[src/rtl/serial_char_pkg.sv]
// Shared types and helpers for the framed 7-bit serial character receiver.
package serial_char_pkg;

    localparam int CHAR_W = 7;

    typedef enum logic [2:0] {
        IDLE,
        DATA,
        PARITY,
        STOP,
        BREAK
    } rx_state_e;

    // Even parity of a character: 1 when it holds an odd number of ones.
    function automatic logic parity_of(input logic [CHAR_W-1:0] d);
        return ^d;
    endfunction

endpackage

[src/rtl/char_fifo_fwft.sv]
// First-word-fall-through FIFO: dout always shows the head entry; count is exact 0..DEPTH.
module char_fifo_fwft #(
    parameter int WIDTH = 7,
    parameter int DEPTH = 4,
    localparam int AW   = $clog2(DEPTH),
    localparam int CW   = AW + 1
) (
    input  logic             clk,
    input  logic             rst,
    input  logic             push,
    input  logic [WIDTH-1:0] din,
    input  logic             pop,
    output logic [WIDTH-1:0] dout,
    output logic             full,
    output logic             empty,
    output logic [CW-1:0]    count
);

    logic [WIDTH-1:0] mem_q [DEPTH];
    logic [WIDTH-1:0] mem_d [DEPTH];
    logic [AW-1:0]    wr_ptr_q, wr_ptr_d;
    logic [AW-1:0]    rd_ptr_q, rd_ptr_d;
    logic [CW-1:0]    count_q, count_d;
    logic             push_ok, pop_ok;

    assign full  = (count_q == CW'(DEPTH));
    assign empty = (count_q == '0);
    assign count = count_q;
    assign dout  = mem_q[rd_ptr_q];

    // A push into a full FIFO is still taken when the head leaves on the same edge.
    assign pop_ok  = pop && !empty;
    assign push_ok = push && (!full || pop_ok);

    always_comb begin
        mem_d    = mem_q;
        wr_ptr_d = wr_ptr_q;
        rd_ptr_d = rd_ptr_q;
        count_d  = count_q;
        if (push_ok) begin
            mem_d[wr_ptr_q] = din;
            wr_ptr_d        = wr_ptr_q + 1'b1;
        end
        if (pop_ok) begin
            rd_ptr_d = rd_ptr_q + 1'b1;
        end
        case ({push_ok, pop_ok})
            2'b10:   count_d = count_q + 1'b1;
            2'b01:   count_d = count_q - 1'b1;
            default: count_d = count_q;
        endcase
    end

    always_ff @(posedge clk) begin
        if (rst) begin
            for (int i = 0; i < DEPTH; i++) mem_q[i] <= '0;
            wr_ptr_q <= '0;
            rd_ptr_q <= '0;
            count_q  <= '0;
        end else begin
            mem_q    <= mem_d;
            wr_ptr_q <= wr_ptr_d;
            rd_ptr_q <= rd_ptr_d;
            count_q  <= count_d;
        end
    end

endmodule

[src/rtl/serial_char_rx_ctrl.sv]
// Framed serial character receiver: start detect, MSB-first data, optional parity, stop check, FWFT output.
//
// state  | meaning
// IDLE   | line idle, waiting for a strobe sampling a 0 start bit
// DATA   | shifting in DATA_W data bits, MSB first
// PARITY | sampling parity bit, latching any mismatch
// STOP   | sampling stop bit; push, parity error, or framing error
// BREAK  | line held low after a framing error; wait for a 1 before re-arming
module serial_char_rx_ctrl
    import serial_char_pkg::*;
#(
    parameter int DATA_W     = CHAR_W,
    parameter int FIFO_DEPTH = 4,
    parameter int PARITY_EN  = 1,
    parameter int PARITY_ODD = 0,
    localparam int CNT_W     = $clog2(DATA_W + 1),
    localparam int FCW       = $clog2(FIFO_DEPTH) + 1
) (
    input  logic              clk,
    input  logic              rst,
    input  logic              bit_en,
    input  logic              in,
    output logic [DATA_W-1:0] out,
    output logic              on,
    input  logic              out_ready,
    output logic              busy,
    output logic              frame_err,
    output logic              parity_err,
    output logic              overflow,
    output logic [FCW-1:0]    fifo_count
);

    rx_state_e         state_q, state_d;
    logic [CNT_W-1:0]  bit_cnt_q, bit_cnt_d;
    logic [DATA_W-1:0] shift_q, shift_d;
    logic              par_bad_q, par_bad_d;
    logic              frame_err_q, frame_err_d;
    logic              parity_err_q, parity_err_d;
    logic              overflow_q, overflow_d;
    logic              push;
    logic              fifo_pop, fifo_full, fifo_empty;

    assign on         = !fifo_empty;
    assign fifo_pop   = on && out_ready;
    assign busy       = (state_q != IDLE);
    assign frame_err  = frame_err_q;
    assign parity_err = parity_err_q;
    assign overflow   = overflow_q;

    always_comb begin
        state_d      = state_q;
        bit_cnt_d    = bit_cnt_q;
        shift_d      = shift_q;
        par_bad_d    = par_bad_q;
        frame_err_d  = 1'b0;
        parity_err_d = 1'b0;
        push         = 1'b0;
        if (bit_en) begin
            case (state_q)
                IDLE: begin
                    if (!in) begin
                        bit_cnt_d = '0;
                        par_bad_d = 1'b0;
                        state_d   = DATA;
                    end
                end
                DATA: begin
                    shift_d   = {shift_q[DATA_W-2:0], in};
                    bit_cnt_d = bit_cnt_q + 1'b1;
                    if (bit_cnt_q == CNT_W'(DATA_W - 1)) begin
                        state_d = (PARITY_EN != 0) ? PARITY : STOP;
                    end
                end
                PARITY: begin
                    par_bad_d = ((parity_of(shift_q) ^ in) != (PARITY_ODD != 0));
                    state_d   = STOP;
                end
                STOP: begin
                    if (in) begin
                        if (par_bad_q) parity_err_d = 1'b1;
                        else           push         = 1'b1;
                        state_d = IDLE;
                    end else begin
                        frame_err_d = 1'b1;
                        state_d     = BREAK;
                    end
                end
                BREAK: begin
                    if (in) state_d = IDLE;
                end
                default: state_d = IDLE;
            endcase
        end
        overflow_d = push && fifo_full && !fifo_pop;
    end

    always_ff @(posedge clk) begin
        if (rst) begin
            state_q      <= IDLE;
            bit_cnt_q    <= '0;
            shift_q      <= '0;
            par_bad_q    <= 1'b0;
            frame_err_q  <= 1'b0;
            parity_err_q <= 1'b0;
            overflow_q   <= 1'b0;
        end else begin
            state_q      <= state_d;
            bit_cnt_q    <= bit_cnt_d;
            shift_q      <= shift_d;
            par_bad_q    <= par_bad_d;
            frame_err_q  <= frame_err_d;
            parity_err_q <= parity_err_d;
            overflow_q   <= overflow_d;
        end
    end

    char_fifo_fwft #(
        .WIDTH (DATA_W),
        .DEPTH (FIFO_DEPTH)
    ) u_fifo (
        .clk   (clk),
        .rst   (rst),
        .push  (push),
        .din   (shift_q),
        .pop   (fifo_pop),
        .dout  (out),
        .full  (fifo_full),
        .empty (fifo_empty),
        .count (fifo_count)
    );

endmodule

[config.mk]
export PLATFORM = ihp-sg13g2
export DESIGN_NAME = serial_char_rx_ctrl
export DESIGN_NICKNAME = d
export VERILOG_FILES = /design/src/rtl/serial_char_pkg.sv /design/src/rtl/char_fifo_fwft.sv /design/src/rtl/serial_char_rx_ctrl.sv
export SDC_FILE = /design/constraint.sdc
export NUM_CORES = 1
export LEC_CHECK = 0
export ABC_AREA = 1
export BUFFER_PORTS_ARGS = -buffer_cell sg13g2_buf_4
export CAP_MARGIN = 0
export CORE_UTILIZATION = 59
export CTS_BUF_LIST = sg13g2_buf_16
export DETAILED_ROUTE_END_ITERATION = 6
export PLACE_DENSITY = 0.83
export SLEW_MARGIN = 10
export SYNTH_ARGS = -nofsm -noshare
export SYNTH_HDL_FRONTEND = slang
export SYNTH_SLANG_ARGS = --single-unit
[constraint.sdc]
create_clock -name clk -period 1.4 [get_ports clk]
set_input_delay 0.07 -clock clk [delete_from_list [all_inputs] [get_ports clk]]
set_output_delay 0.07 -clock clk [all_outputs]
set_load 0.01 [all_outputs]
==> results.json <==
{
  "drt_wl_total_um": 8320,
  "yosys-top-cells-area": "dfrbpq_1, nor2_1, nor3_2",
  "hold_violations": 0,
  "grt_usage_pct": 7.61,
  "fin_setup_tns_ps": 0,
  "ir_worst_vdd_mv": 6.07,
  "grt_pass1_wl_um": 13400,
  "via_per_inst": 5.59,
  "drive_above_1_share_pct": 14.1,
  "crit_chain": "inv_4 -> nand3_1 -> nor3_2 -> nand2_2 -> nor2_2 -> nand2_2 -> inv_4 -> nor2_1 -> nor3_2",
  "clockBufferDepth": 2,
  "die_x_um": 125,
  "placed_area_um2": 5510,
  "reg2reg_depth": 9,
  "syn-cell-area_um2": 4830,
  "synth_top_area_share_pct": 52.8,
  "slew_viol_final": 0,
  "grt_overflow": 0,
  "numCtsBuffers": 9,
  "outcome": "finished, final reports clean",
  "yosysSeqAreaShare_pct": 52.8,
  "setup-violations-final": 0,
  "drv_fanout": 0,
  "clock_latency_ps": 160,
  "clockRootBuffer": "buf_16",
  "clkTransAtPathRegs_ps": 20,
  "syn_inst": 313,
  "core.rowCount": 23,
  "min_to": "bit_cnt_q[2]$_SDFFE_PP0P_",
  "power_density_nw_per_um2": 686,
  "area_growth_pct": 24.7,
  "grt_pass1_vias": 2168,
  "vias": 2263,
  "final_cell_area_um2": 6020,
  "mostFrequentLayoutCells": "nor2_1, dfrbpq_1, tiehi, nand2_1, a21oi_1",
  "route.detailed.drc": 0,
  "cts-resized-gates": 0,
  "crit_path_end_kind": "register",
  "crit_fanout": 8,
  "yosys_warnings": 1,
  "hold_buffers": 0,
  "port_buffers": 19,
  "drt-initial-drc-count": 81,
  "finClkSkew_ps": 4.02,
  "fmax_ghz": 0.812,
  "ys_ff_latch": 52,
  "diodes": 0,
  "dieArea_um2": 15700,
  "reg2reg_to": "u_fifo.mem_q[2]$_SDFFE_PP0P_",
  "core-area_um2": 7800,
  "hold_depth": 2,
  "worstMarginPinSlew_ps": 227,
  "final_nets": 408,
  "max-cap-violations": 0,
  "gp_congestion": 0.442,
  "h-tree-depth": 3,
  "required_ps": 1430,
  "reg2reg_from": "state_q[2]$_SDFFE_PP0P_",
  "grt_max_degree": 9,
  "dp_slack_ps": 94.9,
  "hpwlAfterDp_um": 6070,
  "post-synth-top-area-cell": "dfrbpq_1",
  "leakagePower_nw": 153,
  "period_minus_slack_ps": 1230,
  "mostFrequentLayoutCell": "nor2_1",
  "holdCritPathClass": "in2reg",
  "worstHoldStart": "rst",
  "start_kind": "register",
  "start_util_pct": 61.9,
  "syn_area_per_cell_um2": 15.4,
  "cts_setup_buffers": 0,
  "ioPinCount": 20,
  "relSlewSlack_pct": 90.9,
  "worstSetupPathType": "reg2reg",
  "first_pass_iters": 4,
  "antenna_left": 0,
  "antenna_found_initial": 0,
  "regToRegSetupSlack_ps": 170,
  "cts_tree": "done",
  "arrival_ps": 1260,
  "critical-path-max-stage-delay_ps": 200,
  "wl_per_cell_um": 20.5,
  "numClockSinks": 52,
  "fin_ws_ps": 169,
  "rsz0062_at_grt": "false",
  "finalCritPeriodShare_pct": 87.9,
  "nWellTaps": 0,
  "crit_slowest_cell": "dfrbpq_1",
  "synth_cell_types": 22,
  "die-height_um": 125
}
power breakdown:
part,switching [mW],internal (mW),total [mW]
Clock,0.435,0.943,1.38
Combinational,0.328,0.227,0.554
Sequential,0.0638,2.13,2.20
Yosys cell counts:
cell and count:
a21oi_1 27, a22oi_1 8, and2_1 1, buf_1 10, dfrbpq_1 52, inv_1 22, inv_2 2, inv_4 3
nand2_1 34, nand2_2 3, nand3_1 4, nand3b_1 2, nand4_1 2, nor2_1 76, nor2_2 1, nor2b_1 2
nor3_1 25, nor3_2 17, o21ai_1 11, tiehi 1, xnor2_1 8, xor2_1 2
how the worst max path moves through the flow:
stage / slack, ps / endpoint / start / cells after the start
4_1_cts: 70 / u_fifo.mem_q[8]$_SDFFE_PP0P_ / state_q[2]$_SDFFE_PP0P_ / 8
6_report: 170 / u_fifo.mem_q[2]$_SDFFE_PP0P_ / state_q[2]$_SDFFE_PP0P_ / 9
3_3_place_gp: 150 / u_fifo.mem_q[9]$_SDFFE_PP0P_ / state_q[2]$_SDFFE_PP0P_ / 8
2_1_floorplan: 300 / u_fifo.mem_q[6]$_SDFFE_PP0P_ / state_q[0]$_SDFFE_PP0P_ / 8
3_5_place_dp: 90 / u_fifo.mem_q[25]$_SDFFE_PP0P_ / state_q[2]$_SDFFE_PP0P_ / 8
5_1_grt: 40 / u_fifo.mem_q[27]$_SDFFE_PP0P_ / u_fifo.count[1]$_SDFFE_PP0P_ / 8
worst max-delay path, delay by kind of cell (launching register included):
family,cells,cell delay [ps]
DFF,1,200
and+or+nand+nor,7,780
buffers and inverters,2,120
cell families after synthesis:
kind of cell / count (synthesis) / synth area share [%]
other: 1 / 0.150
buffers and inverters: 37 / 4.96
flip-flops: 52 / 52.8
XOR/XNOR: 10 / 3.01
AND/OR/NAND/NOR: 167 / 30.2
AO/OA/AOI/OAI: 46 / 8.94
layout make-up:
| type | count | area [µm²] |
|---|---|---|
| Fill cell | 318 | 1790 |
| Tie cell | 52 | 377 |
| Timing Repair Buffer | 38 | 463 |
| Clock buffer | 9 | 408 |
| Sequential cell | 52 | 2550 |
| Multi-Input combinational cell | 223 | 2030 |
| Clock inverter | 4 | 21.8 |
| Inverter | 27 | 167 |
state kept, by name (all words and copies together), names as in the netlist, 2 cells and up:
signal	cells
u_fifo.mem_q	28
bit_cnt_q	3
shift_q	7
u_fifo.count	3
u_fifo.wr_ptr_q	2
u_fifo.rd_ptr_q	2
state_q	3
metrics by stage:
stage	std cells	hold WS [ps]	util [%]	power (mW)
floorplan	364	126	-	2.54
global placement	388	224	70.6	2.75
detailed placement	388	224	70.6	2.76
CTS	401	43.0	76.1	4.14
global route	405	43.5	77.1	4.27
finish	405	55.2	77.1	4.13
metal layers:
metal	global-route usage [%]	vias to the layer above	routed length, µm
Metal5	0	-	0
Metal4	0	0	184
Metal3	11.0	54	3410
Metal2	20.6	1011	4730
Metal1	-	1198	-
Power figures use the tool's default switching activity.
